[src/rtl/rs_drv_pkg.sv]
// rs_drv_pkg
// Shared types and constants for the rs_ff command driver.
//   rs_op_t        : command opcode as carried on cmd_op
//   rs_drv_state_t : driver FSM states
//   OP_*           : raw opcode encodings
//   maxInt/widthFor: helpers for sizing counters from parameters
package rs_drv_pkg;

  localparam logic [1:0] OP_NOP    = 2'b00;
  localparam logic [1:0] OP_SET    = 2'b01;
  localparam logic [1:0] OP_RESET  = 2'b10;
  localparam logic [1:0] OP_TOGGLE = 2'b11;

  typedef enum logic [1:0] {
    RS_NOP    = OP_NOP,
    RS_SET    = OP_SET,
    RS_RESET  = OP_RESET,
    RS_TOGGLE = OP_TOGGLE
  } rs_op_t;

  typedef enum logic [2:0] {
    IDLE,
    DRIVE,
    SETTLE,
    CHECK,
    DONE
  } rs_drv_state_t;

  function automatic int maxInt(input int a, input int b);
    return (a > b) ? a : b;
  endfunction

  // Bits needed to hold 0..maxVal, never less than one bit so a
  // zero-valued parameter still yields a legal vector.
  function automatic int widthFor(input int maxVal);
    return (maxVal < 1) ? 1 : $clog2(maxVal + 1);
  endfunction

endpackage

[src/rtl/rs_drv_timer.sv]
// rs_drv_timer
// Loadable down-counter shared by the DRIVE and SETTLE phases.
//   clk, rst : clock and synchronous active-high reset
//   load     : reload the counter with load_val this edge (wins over counting)
//   load_val : value to load
//   zero     : counter currently reads zero
// The counter stops at zero instead of wrapping.
module rs_drv_timer #(
  parameter int W = 2
) (
  input  logic         clk,
  input  logic         rst,
  input  logic         load,
  input  logic [W-1:0] load_val,
  output logic         zero
);

  logic [W-1:0] cnt_q;
  logic [W-1:0] cnt_d;

  // Next count: a load takes priority, otherwise count down and hold at zero.
  always_comb begin
    cnt_d = cnt_q;
    if (load) begin
      cnt_d = load_val;
    end else if (cnt_q != '0) begin
      cnt_d = cnt_q - 1'b1;
    end
  end

  // Count register with synchronous reset.
  always_ff @(posedge clk) begin
    if (rst) begin
      cnt_q <= '0;
    end else begin
      cnt_q <= cnt_d;
    end
  end

  assign zero = (cnt_q == '0);

endmodule

[src/rtl/rs_ff_driver.sv]
// rs_ff_driver
// Turns set/reset/toggle/no-op commands into bounded, never-overlapping
// s/r pulses for an rs_ff, reads q/qb back and retries on mismatch.
//   clk, rst             : clock and synchronous active-high reset
//   cmd_valid, cmd_op    : command handshake input (accepted when cmd_ready)
//   cmd_ready            : high only while idle
//   s, r                 : registered drive to the rs_ff
//   q_fb, qb_fb          : rs_ff outputs, same clock domain
//   done                 : one-cycle completion pulse
//   err, err_clr         : sticky failure flag and its clear
//   busy                 : any state other than idle
module rs_ff_driver
  import rs_drv_pkg::*;
#(
  parameter int PULSE_W    = 2,
  parameter int SETTLE_CYC = 2,
  parameter int MAX_RETRY  = 2
) (
  input  logic       clk,
  input  logic       rst,
  input  logic       cmd_valid,
  input  logic [1:0] cmd_op,
  output logic       cmd_ready,
  output logic       s,
  output logic       r,
  input  logic       q_fb,
  input  logic       qb_fb,
  output logic       done,
  output logic       err,
  input  logic       err_clr,
  output logic       busy
);

  localparam int CW = widthFor(maxInt(PULSE_W, SETTLE_CYC));
  localparam int RW = widthFor(MAX_RETRY);

  // The timer is loaded with length-1 so that its zero flag marks the
  // last cycle of the phase and the FSM leaves on that edge.
  localparam logic [CW-1:0] PULSE_LOAD  = CW'(PULSE_W - 1);
  localparam logic [CW-1:0] SETTLE_LOAD = CW'(SETTLE_CYC - 1);
  localparam logic [RW-1:0] RETRY_MAX   = RW'(MAX_RETRY);

  rs_drv_state_t state_q;
  logic          target_q;
  logic [RW-1:0] retry_q;
  logic          s_q;
  logic          r_q;
  logic          done_q;
  logic          err_q;

  logic          accept;
  logic          checkPass;
  logic          retryLeft;
  logic          timerLoad;
  logic [CW-1:0] timerLoadVal;
  logic          timerZero;

  assign accept    = cmd_valid && (state_q == IDLE);
  // q == qb can never match target/~target, so it always fails here.
  assign checkPass = (q_fb == target_q) && (qb_fb == ~target_q);
  assign retryLeft = (retry_q < RETRY_MAX);

  // Reload the shared timer on every edge that enters DRIVE or SETTLE,
  // mirroring the transitions taken by the FSM below.
  always_comb begin
    timerLoad    = 1'b0;
    timerLoadVal = PULSE_LOAD;
    case (state_q)
      IDLE: begin
        if (accept && (rs_op_t'(cmd_op) != RS_NOP)) begin
          timerLoad = 1'b1;
        end
      end
      DRIVE: begin
        if (timerZero) begin
          timerLoad    = 1'b1;
          timerLoadVal = SETTLE_LOAD;
        end
      end
      CHECK: begin
        if (!checkPass && retryLeft) begin
          timerLoad = 1'b1;
        end
      end
      default: begin
      end
    endcase
  end

  rs_drv_timer #(
    .W(CW)
  ) u_timer (
    .clk     (clk),
    .rst     (rst),
    .load    (timerLoad),
    .load_val(timerLoadVal),
    .zero    (timerZero)
  );

  // Driver FSM with registered outputs. s and r are only ever loaded
  // as target/~target or both zero, so they cannot be high together.
  // err_clr is applied first so that a same-cycle set overrides it.
  always_ff @(posedge clk) begin
    if (rst) begin
      state_q  <= IDLE;
      target_q <= 1'b0;
      retry_q  <= '0;
      s_q      <= 1'b0;
      r_q      <= 1'b0;
      done_q   <= 1'b0;
      err_q    <= 1'b0;
    end else begin
      done_q <= 1'b0;
      if (err_clr) begin
        err_q <= 1'b0;
      end
      case (state_q)
        IDLE: begin
          if (accept) begin
            case (rs_op_t'(cmd_op))
              RS_NOP: begin
                done_q  <= 1'b1;
                state_q <= DONE;
              end
              RS_SET: begin
                target_q <= 1'b1;
                retry_q  <= '0;
                s_q      <= 1'b1;
                r_q      <= 1'b0;
                state_q  <= DRIVE;
              end
              RS_RESET: begin
                target_q <= 1'b0;
                retry_q  <= '0;
                s_q      <= 1'b0;
                r_q      <= 1'b1;
                state_q  <= DRIVE;
              end
              RS_TOGGLE: begin
                target_q <= ~q_fb;
                retry_q  <= '0;
                s_q      <= ~q_fb;
                r_q      <= q_fb;
                state_q  <= DRIVE;
              end
              default: begin
              end
            endcase
          end
        end
        DRIVE: begin
          if (timerZero) begin
            s_q     <= 1'b0;
            r_q     <= 1'b0;
            state_q <= SETTLE;
          end
        end
        SETTLE: begin
          if (timerZero) begin
            state_q <= CHECK;
          end
        end
        CHECK: begin
          if (checkPass) begin
            done_q  <= 1'b1;
            state_q <= DONE;
          end else if (retryLeft) begin
            retry_q <= retry_q + 1'b1;
            s_q     <= target_q;
            r_q     <= ~target_q;
            state_q <= DRIVE;
          end else begin
            err_q   <= 1'b1;
            done_q  <= 1'b1;
            state_q <= DONE;
          end
        end
        DONE: begin
          state_q <= IDLE;
        end
        default: begin
          state_q <= IDLE;
        end
      endcase
    end
  end

  assign cmd_ready = (state_q == IDLE);
  assign busy      = (state_q != IDLE);
  assign s         = s_q;
  assign r         = r_q;
  assign done      = done_q;
  assign err       = err_q;

endmodule

[config.mk]
export PLATFORM = asap7
export DESIGN_NAME = rs_ff_driver
export DESIGN_NICKNAME = d
export VERILOG_FILES = /design/src/rtl/rs_drv_pkg.sv /design/src/rtl/rs_drv_timer.sv /design/src/rtl/rs_ff_driver.sv
export SDC_FILE = /design/constraint.sdc
export NUM_CORES = 1
export LEC_CHECK = 0
export BUFFER_PORTS_ARGS = -buffer_cell BUFx2_ASAP7_75t_R
export CAP_MARGIN = 20
export CORE_MARGIN = 1.2
export CORE_UTILIZATION = 55
export CORNER = TC
export DETAILED_ROUTE_END_ITERATION = 16
export GPL_TIMING_DRIVEN = 0
export HOLD_SLACK_MARGIN = 10.0
export PLACE_DENSITY = 0.79
export SLEW_MARGIN = 10
export SYNTH_ARGS = -nofsm -noshare
export SYNTH_HDL_FRONTEND = slang
export SYNTH_HIERARCHICAL = 1
export SYNTH_MINIMUM_KEEP_SIZE = 0
export SYNTH_SLANG_ARGS = --single-unit
[constraint.sdc]
# times in ps, capacitances in fF
create_clock -name clk -period 415 [get_ports clk]
set_input_delay 20.75 -clock clk [delete_from_list [all_inputs] [get_ports clk]]
set_output_delay 20.75 -clock clk [all_outputs]
set_load 0.5 [all_outputs]
# After elaboration in Yosys (flattened, before gate mapping)
# Cells that the tools add are included.
dict set report word_totals {
  ff_bits 12
  wordCells 88
  output_inout_bits 6
  in_bits 8
}
dict set report op_classes {
  n_eq_ne 15
  addsub 2
  n_bitwise 2
  muxes 38
  n_lt_le_gt_ge 1
  n_reduce_logical 21
}
# cell n
set ops {}
lappend ops {{$mux 1} 20}
lappend ops {{$mux 3} 5}
lappend ops {{$pmux 1 s3} 5}
lappend ops {{$pmux 3 s4} 1}
lappend ops {{$ne 2x2->1 const B} 5}
lappend ops {{$reduce_bool 3->1} 3}
lappend ops {{$mux 2} 4}
lappend ops {{$reduce_bool 2->1} 4}
lappend ops {{$eq 3x2->1 const B} 2}
lappend ops {{$pmux 3 s2} 1}
lappend ops {{$reduce_and 3->1} 2}
lappend ops {{$reduce_and 6->1} 1}
lappend ops {{$reduce_and 5->1} 1}
lappend ops {{$eq 2x2->1 const B} 2}
lappend ops {{$logic_and 1x1->1} 4}
lappend ops {{$logic_not 2->1} 2}
lappend ops {{$ne 4x1->1 const B} 1}
lappend ops {{$pmux 2 s2} 1}
lappend ops {{$eq 3x1->1 const B} 1}
lappend ops {{$logic_not 3->1} 1}
lappend ops {{$reduce_or 3->1} 1}
lappend ops {{$add 2x1->2 const B} 1}
lappend ops {{$eq 1x1->1} 2}
lappend ops {{$eq 2x1->1 const B} 1}
lappend ops {{other kinds (7)} 8}

# Longest topological paths before layout
# Gate-level depths: netlist of run 1.
dict set report logic_depth {
  ltp_word 8
  mapped_depth 8
  depth_no_buf 7
}

# Cells and area by module
# Netlist of run 1, hierarchy kept.
# module n_inst seq_area_each_um2 area_each_um2 cells_per_inst
set modules_own_cells {}
lappend modules_own_cells {rs_ff_driver 1 2.916 9.346 81}
lappend modules_own_cells {rs_drv_timer 1 0.583 1.312 10}

# Worst setup path after synthesis of run 1
# Ideal clock, no wire load.
dict set report synth_timing {
  path_type {register to register}
  start {register state_q[0]}
  end {register u_timer.cnt_q[1]}
  t_arrival_ps 238.5
  path_stages_with_launch 9
  path_buffers 1
  path_slack_ps 156.0
  required_time_ps 394.5
  setup_time_ps 20.5
  period_less_slack_ps 259.0
  cell_sequence {DFFHQNx1 BUFx6f INVx2 AND2x2 AO33x2 NOR2x1 INVx1 OR3x1 AOI21x1}
}
dict set report synth_between {
  elab_chain_cells 6
}
# element line_no
set synth_rtl {}
lappend synth_rtl {{start, declared} rs_ff_driver.sv:43} ;# rs_drv_state_t state_q;
lappend synth_rtl {{start signal, assigned} rs_ff_driver.sv:105} ;# state_q <= IDLE;
lappend synth_rtl {{start signal, assigned} rs_ff_driver.sv:123} ;# state_q <= DONE;
lappend synth_rtl {{start signal, assigned} rs_ff_driver.sv:130} ;# state_q <= DRIVE;
lappend synth_rtl {{$logic_not 3->1} {rs_ff_driver.sv:58, rs_ff_driver.sv:68}}
lappend synth_rtl {{$logic_and 1x1->1} rs_ff_driver.sv:58} ;# assign accept = cmd_valid && (state_q == IDLE);
lappend synth_rtl {{$logic_and 1x1->1} rs_ff_driver.sv:70} ;# if (accept && (rs_op_t'(cmd_op) != RS_NOP)) begin
lappend synth_rtl {{$mux 1} rs_ff_driver.sv:70}
lappend synth_rtl {{$pmux 1 s3 *} rs_ff_driver.sv:68} ;# case (state_q)
lappend synth_rtl {{named net timerLoad} rs_ff_driver.sv:54} ;# logic timerLoad;
lappend synth_rtl {{$reduce_or 2->1 (no source line) *} --}
lappend synth_rtl {{end signal, assigned} rs_drv_timer.sv:36} ;# cnt_q <= cnt_d;
lappend synth_rtl {{end, declared} rs_drv_timer.sv:18} ;# logic [W-1:0] cnt_q;
# Mark *: on every way through the listed nets, which the timed path passes. The rest lies on a longest branch.
# A chain may end at the register's enable or synchronous reset.

# Worst setup path after layout of run 1
# Same ends and word-level chain as after synthesis.

==> summary.md, run 1 <==
| Metric | Value |
|---|---|
| Clk Latency, worst-skew pair | `41 ps` |
| Combinational power share | `48.3%` |
| Final design utilization | `74.5%` |
| Int Power | `0.0910 mW` |
| Inserted Clock Buffers | `3` |
| Max-Cap Viols | `0` |
| Hold depth | `3` |
| NumNets Final | `120` |
| Final hold violation count | `0` |
| Critical setup path kind | `reg2reg` |
| Vias in the first global route | `797` |
| Synth Instances | `91` |
| # DRC | `0` |
| HPWL Detailed | `148 µm` |
| Reg clk slew, reported paths | `23 ps` |
| Setup violators final | `0` |
| CTS sink cnt | `12` |
| CP endpoint | `u_timer/cnt_q[1]` |
| Complex-gate fraction of the synthesized area | `23.9%` |
| H-tree depth | `1` |
| Ys Warns | `33` |
| Skew final | `2.48 ps` |
| RSZ-0062 raised after global routing | `false` |
| Total GRT Usage | `5.61%` |
| Area share of the largest cell type after synthesis | `32.8%` |
| Adder-cell share of the synthesized area | `0%` |
| Most numerous cell in the Yosys netlist | `INVx1` |
| Outcome | `finished, final reports clean` |
| Simple-Gate Fraction of Synth Area | `28.7%` |
| Routed Wire Length | `185 µm` |
| FMAX | `3.71 GHz` |
| Core area | `17.5 µm²` |
| CTS Hold Bufs | `3` |
| Die area | `46.3 µm²` |
| CP Launch Point | `state_q[0]` |
| Seq/Total Area, Yosys | `32.8%` |
| Yosys top cell by area | `DFFHQNx1` |
| Critical path endpoint category | `register` |
| Commonest register cell after synthesis | `DFFHQNx1` |
| Max rail drop VDD | `3.04 mV` |
| Mapped Area | `10.7 µm²` |
| Mapped Avg Cell Area | `0.117 µm²` |
| Setup Total Neg Slack | `0 ps` |
| Post-DR vias/cell | `5.84` |
| Clk buf depth | `2` |
| Initial Util | `60.9%` |
| First-pass GRT wire length | `323 µm` |
| Reg-to-Reg Start | `state_q[0]` |
| CP Data Arrival Time | `301 ps` |
| Yosys cell types | `30` |
| Sequential Power Share | `35.0%` |
| # IOs | `14` |
| Die H | `6.80 µm` |
| P per Cell Area | `10,800 nW/µm²` |
| Die W | `6.80 µm` |
| Gr ovfl total | `0` |
| R2r setup slk | `145 ps` |
| CP startpoint kind | `register` |
| Largest net degree at the start of global routing | `11` |
| Synth top cells by count | `INVx1 (18), DFFHQNx1 (12), OR3x1 (6)` |
| Tmin final | `270 ps` |
| Synth area leaders | `DFFHQNx1 (33%), INVx1 (7.4%), AOI211x1 (4.9%)` |
| Gpl congestion | `0.484` |
| 1st-pass router iterations | `3` |
| #FFs+latches synth | `12` |
| Drt wl/cell | `1.31 µm` |
| Psw | `0.0495 mW` |
| XOR/XNOR Fraction of Synth Area | `0%` |
| CTS tree | `built` |
| Largest family of logic cells by synthesized area | `simple AND/OR/NAND/NOR gates` |
| R2r endpoint | `u_timer/cnt_q[1]` |
| Async SR Flop Fraction | `0%` |
| Root Driver | `BUFx2` |
| Synthesized net count | `99` |
| Share of cells above drive strength 1 | `41.4%` |
| Rows | `15` |
| Critical Path RT | `447 ps` |
| Sw Ratio | `35.2%` |
| N_diodes | `0` |
| Postcts setup bufs | `0` |
| Fin. max-slew vios | `0` |
| Area growth syn-to-layout | `22.3%` |
| Post-cts sizing count | `0` |
| Post-layout power | `0.141 mW` |
| Total leakage power | `10.6 nW` |
| Fin crit share | `65.0%` |
| Relative slew slack | `84.7%` |
| CP Max Fanout | `9` |
| DRT antenna net count | `0` |
| Worst r2r path cells | `8` |
| Worst Tran Pin Value | `49.1 ps` |
| Clock network power share | `16.7%` |
| I/O Buffers | `13` |
| Via Count | `823` |
| Hold Path Class | `in2reg` |
| DR iter-0 viols | `6` |
power by group through the flow:
stage / Combinational [mW] / Clock, mW / Sequential, mW
4_1_cts: 0.0679 / 0.0238 / 0.0491
3_3_place_gp: 0.0667 / 0 / 0.0504
5_1_grt: 0.0716 / 0.0248 / 0.0497
3_5_place_dp: 0.0672 / 0 / 0.0505
6_report: 0.0679 / 0.0235 / 0.0491
2_1_floorplan: 0.0559 / 0 / 0.0500
registers in the layout (all words and copies together) (netlist names):
signal,cells
state_q,3
u_timer/cnt_q,2
done,1
retry_q,2
r,1
target_q,1
err,1
s,1
worst max-delay path: stages, from the launching register on:
cell and delay, ps:
DFFHQNx1 57, BUFx6f 24, INVx2 11, AND2x2 27, AO33x2 48, NOR2x1 20, INVx1 22, OR3x1 34
AOI21x1 13
stage by stage:
step	cells	instance area (µm²)	setup WS [ps]	hold WS (ps)
CTS	141	13.0	147	12.8
global route	141	13.0	136	14.2
detailed placement	134	12.5	144	37.4
floorplan	91	10.7	156	15.5
global placement	134	12.5	147	36.8
finish	141	13.0	145	13.1
how the worst min path moves through the flow:
stage,startpoint,end,slack [ps]
global placement,rst,u_timer/cnt_q[0],37
detailed placement,rst,u_timer/cnt_q[0],37
finish,cmd_valid,target_q,13
CTS,cmd_valid,target_q,13
global route,cmd_valid,target_q,14
floorplan,rst,u_timer/cnt_q[0],15
cells by family after synthesis:
logic type | count (synthesis)
AND/OR/NAND/NOR | 31
flip-flops | 12
buffers and inverters | 25
other | 2
AO/OA/AOI/OAI | 21
cell usage in the layout (no fill, tap or decap):
cell type	n
AND3x1	5
BUFx4f	1
BUFx6f	2
BUFx3	1
AND3x2	2
TIEHIx1	1
AND5x2	1
TIELOx1	1
OA22x2	1
INVx5	1
OR4x2	2
OR3x1	6
AO21x1	2
INVx1	18
DFFHQNx1	12
OR2x2	1
BUFx2	20
AOI211x1	3
AND4x1	1
AND5x1	1
OA21x2	5
AND2x2	3
AO32x1	1
AO33x2	1
OAI21x1	1
AOI21x1	4
INVx2	2
NAND2x1	5
NOR2x1	3
OR4x1	1
OA211x2	3
metal layers:
| metal | GRT usage (%) | wire length, µm | share of wire [%] |
|---|---|---|---|
| M2 | 12.6 | 74 | 40 |
| M3 | 10.5 | 84 | 45 |
| M4 | 2.76 | 20 | 11 |
| M5 | 1.47 | 7 | 3.8 |
| M6 | 0 | 0 | 0 |
| M7 | 0 | 0 | 0 |
final cells by class:
type                    count  area, µm²
fillers                    94       4.46
clock buffers               4      0.335
inverters                  21       1.01
repair buffers             16       1.17
tie cells                   2     0.0875
flip-flops and latches     12       3.50
well taps                  30      0.875
multi-input cells          52       5.61
plain buffers               4      0.452
No activity file was read; power rests on OpenSTA's default activity.
==> run 2: changes to the inputs <==
--- a/config.mk
+++ b/config.mk
@@ -8,12 +8,12 @@
 export BUFFER_PORTS_ARGS = -buffer_cell BUFx2_ASAP7_75t_R
 export CAP_MARGIN = 20
 export CORE_MARGIN = 1.2
-export CORE_UTILIZATION = 55
+export CORE_UTILIZATION = 54
 export CORNER = TC
 export DETAILED_ROUTE_END_ITERATION = 16
 export GPL_TIMING_DRIVEN = 0
 export HOLD_SLACK_MARGIN = 10.0
-export PLACE_DENSITY = 0.79
+export PLACE_DENSITY = 0.78
 export SLEW_MARGIN = 10
 export SYNTH_ARGS = -nofsm -noshare
 export SYNTH_HDL_FRONTEND = slang
==> constraint.sdc (replaced) <==
# times in ps, capacitances in fF
create_clock -name clk -period 263 [get_ports clk]
set_input_delay 13.15 -clock clk [delete_from_list [all_inputs] [get_ports clk]]
set_output_delay 13.15 -clock clk [all_outputs]
set_load 0.5 [all_outputs]
==> summary.md, run 2 (synthesis results as in run 1) <==
| Metric | Value |
|---|---|
| Hold Path Class | `in2reg (unchanged)` |
| Gpl congestion | `0.470 (was 0.484)` |
| First-pass GRT wire length | `327 µm (was 323 µm)` |
| Post-layout power | `0.231 mW (was 0.141 mW)` |
| Routed Wire Length | `198 µm (was 185 µm)` |
| P per Cell Area | `17,300 nW/µm² (was 10,800 nW/µm²)` |
| Critical path's most frequent cell | `INVx2` |
| Final hold violation count | `0 (unchanged)` |
| CP delay by family, top | `simple AND/OR/NAND/NOR gates (unchanged)` |
| Worst Tran Pin Value | `50.7 ps (was 49.1 ps)` |
| Via Count | `821 (was 823)` |
| Outcome | `finished, final reports clean (unchanged)` |
| Post-DR vias/cell | `5.70 (was 5.84)` |
| Critical setup path kind | `reg2reg (unchanged)` |
| Root Driver | `BUFx2 (unchanged)` |
| Vias in the first global route | `795 (was 797)` |
| Skew final | `3.27 ps (was 2.48 ps)` |
| # DRC | `0 (unchanged)` |
| FMAX | `3.91 GHz (was 3.71 GHz)` |
| Drt wl/cell | `1.38 µm (was 1.31 µm)` |
| Area growth syn-to-layout | `25.3% (was 22.3%)` |
| CP startpoint kind | `register (unchanged)` |
| Relative slew slack | `84.2% (was 84.7%)` |
| Fin crit share | `97.2% (was 65.0%)` |
| Most frequent cells in the layout | `BUFx2 (21), INVx1 (17), DFFHQNx1 (12) (was BUFx2 (20), INVx1 (18), DFFHQNx1 (12))` |
| H-tree depth | `1 (unchanged)` |
| CP Max Fanout | `9 (unchanged)` |
| Largest register FFs | `3 (unchanged)` |
| Critical Path RT | `296 ps (was 447 ps)` |
| Total GRT Usage | `5.29% (was 5.61%)` |
| Fin. max-slew vios | `0 (unchanged)` |
| Top reg by flops | `state_q (unchanged)` |
| Core area | `17.7 µm² (was 17.5 µm²)` |
| Reg clk slew, reported paths | `26 ps (was 23 ps)` |
| CTS tree | `built (unchanged)` |
| CP Data Arrival Time | `288 ps (was 301 ps)` |
| Wl on M2 | `74 µm (unchanged)` |
| Gr ovfl total | `0 (unchanged)` |
| Rows | `15 (unchanged)` |
| Inserted Clock Buffers | `3 (unchanged)` |
| Initial Util | `60.2% (was 60.9%)` |
| Critical path, cell by cell | `BUFx6f > INVx2 > AND2x2 > AO33x2 > NOR2x2 > INVx2 > OR3x1 > AOI21x1 (was BUFx6f > INVx2 > AND2x2 > AO33x2 > NOR2x1 > INVx1 > OR3x1 > AOI21x1)` |
| Die area | `46.8 µm² (was 46.3 µm²)` |
| DRT antenna net count | `0 (unchanged)` |
| HPWL Detailed | `149 µm (was 148 µm)` |
| DR iter-0 viols | `14 (was 6)` |
| Setup violators final | `0 (unchanged)` |
| CP max stage cell | `DFFHQNx1 (unchanged)` |
| # IOs | `14 (unchanged)` |
| Max rail drop VDD | `5.89 mV (was 3.04 mV)` |
| Hold slack | `9.98 ps (was 13.1 ps)` |
| N_diodes | `0 (unchanged)` |
| Total leakage power | `10.9 nW (was 10.6 nW)` |
| NumNets Final | `123 (was 120)` |
| M4 wire len | `14 µm (was 20 µm)` |
| Clk buf depth | `2 (unchanged)` |
| Die H | `6.84 µm (was 6.80 µm)` |
| I/O Buffers | `13 (unchanged)` |
| CP Buf/Inv Count | `3 (unchanged)` |
| Critical path endpoint category | `register (unchanged)` |
| CTS sink cnt | `12 (unchanged)` |
| M3 WL | `101 µm (was 84 µm)` |
| Clk Latency, worst-skew pair | `42 ps (was 41 ps)` |
| Most common cell after layout, fill and taps aside | `BUFx2 (unchanged)` |
| Top flop regs | `state_q (3), retry_q (2), u_timer/cnt_q (2) (unchanged)` |
| Setup Total Neg Slack | `0 ps (unchanged)` |
| Die W | `6.84 µm (was 6.80 µm)` |
| Max-Cap Viols | `0 (unchanged)` |
| Largest net degree at the start of global routing | `11 (unchanged)` |
| Top layer in use | `M5 (unchanged)` |
| Max incr delay on CP | `57 ps (about the same)` |
| Final design utilization | `75.4% (was 74.5%)` |
| Fill cell count | `97 (was 94)` |
| Tmin final | `256 ps (was 270 ps)` |
| Share of cells above drive strength 1 | `44.7% (was 41.4%)` |
| 1st-pass router iterations | `2 (was 3)` |
## run 2: cell types whose count changed in the layout (fill, tap and decap cells not counted), sizes merged
cell	previous run	this run
BUF	24	27
## run 2: worst paths after layout
path                            depth (start not counted)               end  startpoint  slack, ps
worst min-delay path                                    4  u_timer/cnt_q[0]         rst         10
worst min register to register                          1                 s           s         58
worst max-delay path                                    8  u_timer/cnt_q[1]  state_q[0]          7
worst max register to register                          8  u_timer/cnt_q[1]  state_q[0]          7
## run 2: timing repair
| action | CTS | global route |
|---|---|---|
| setup endpoints to repair | 2 | 2 |
| hold endpoints to repair | 4 | 0 |
| pin swaps | 0 | 1 |
| gates resized for setup | 2 | 0 |
| hold buffers | 4 | 0 |
| setup buffers | 0 | 2 |
## run 2: layout make-up
cell class | count | area (µm²) | share of cell area (%)
clock buffer | 4 | 0.335 | 2.51
tie | 2 | 0.0875 | 0.655
inverter | 21 | 1.02 | 7.64
timing repair buffer | 19 | 1.41 | 10.6
multi-input combinational | 52 | 5.67 | 42.5
tap | 30 | 0.875 | 6.55
sequential | 12 | 3.50 | 26.2
buffer | 4 | 0.452 | 3.38
## run 2: where the power goes
part | leakage, nW | switching, mW | internal, mW
registers | 2.67 | 0.00671 | 0.0706
logic | 7.93 | 0.0557 | 0.0601
clock network | 0.341 | 0.0196 | 0.0186
total | 10.9 | 0.0821 | 0.149
## run 2: layer usage
metal / vias up / global-route usage, %
M1: 349 / -
M2: 423 / 9.99
M3: 38 / 11.4
M4: 11 / 2.05
M5: 0 / 2.11
M6: 0 / 0
M7: - / 0
## run 2: through the flow
step | worst slack (ps) | instance area, µm² | std cells
4_1_cts | 5.04 | 13.2 | 142
2_1_floorplan | 4.00 | 10.7 | 91
3_5_place_dp | -8.26 | 12.5 | 134
3_3_place_gp | -7.36 | 12.5 | 134
5_1_grt | -0.153 | 13.4 | 144
6_report | 7.31 | 13.4 | 144
## run 2: tightest hold or removal path: cells and delay by family
| kind | cells | cell delay [ps] |
|---|---|---|
| buffers and inverters | 3 | 48 |
| AO/OA/AOI/OAI | 1 | 8 |
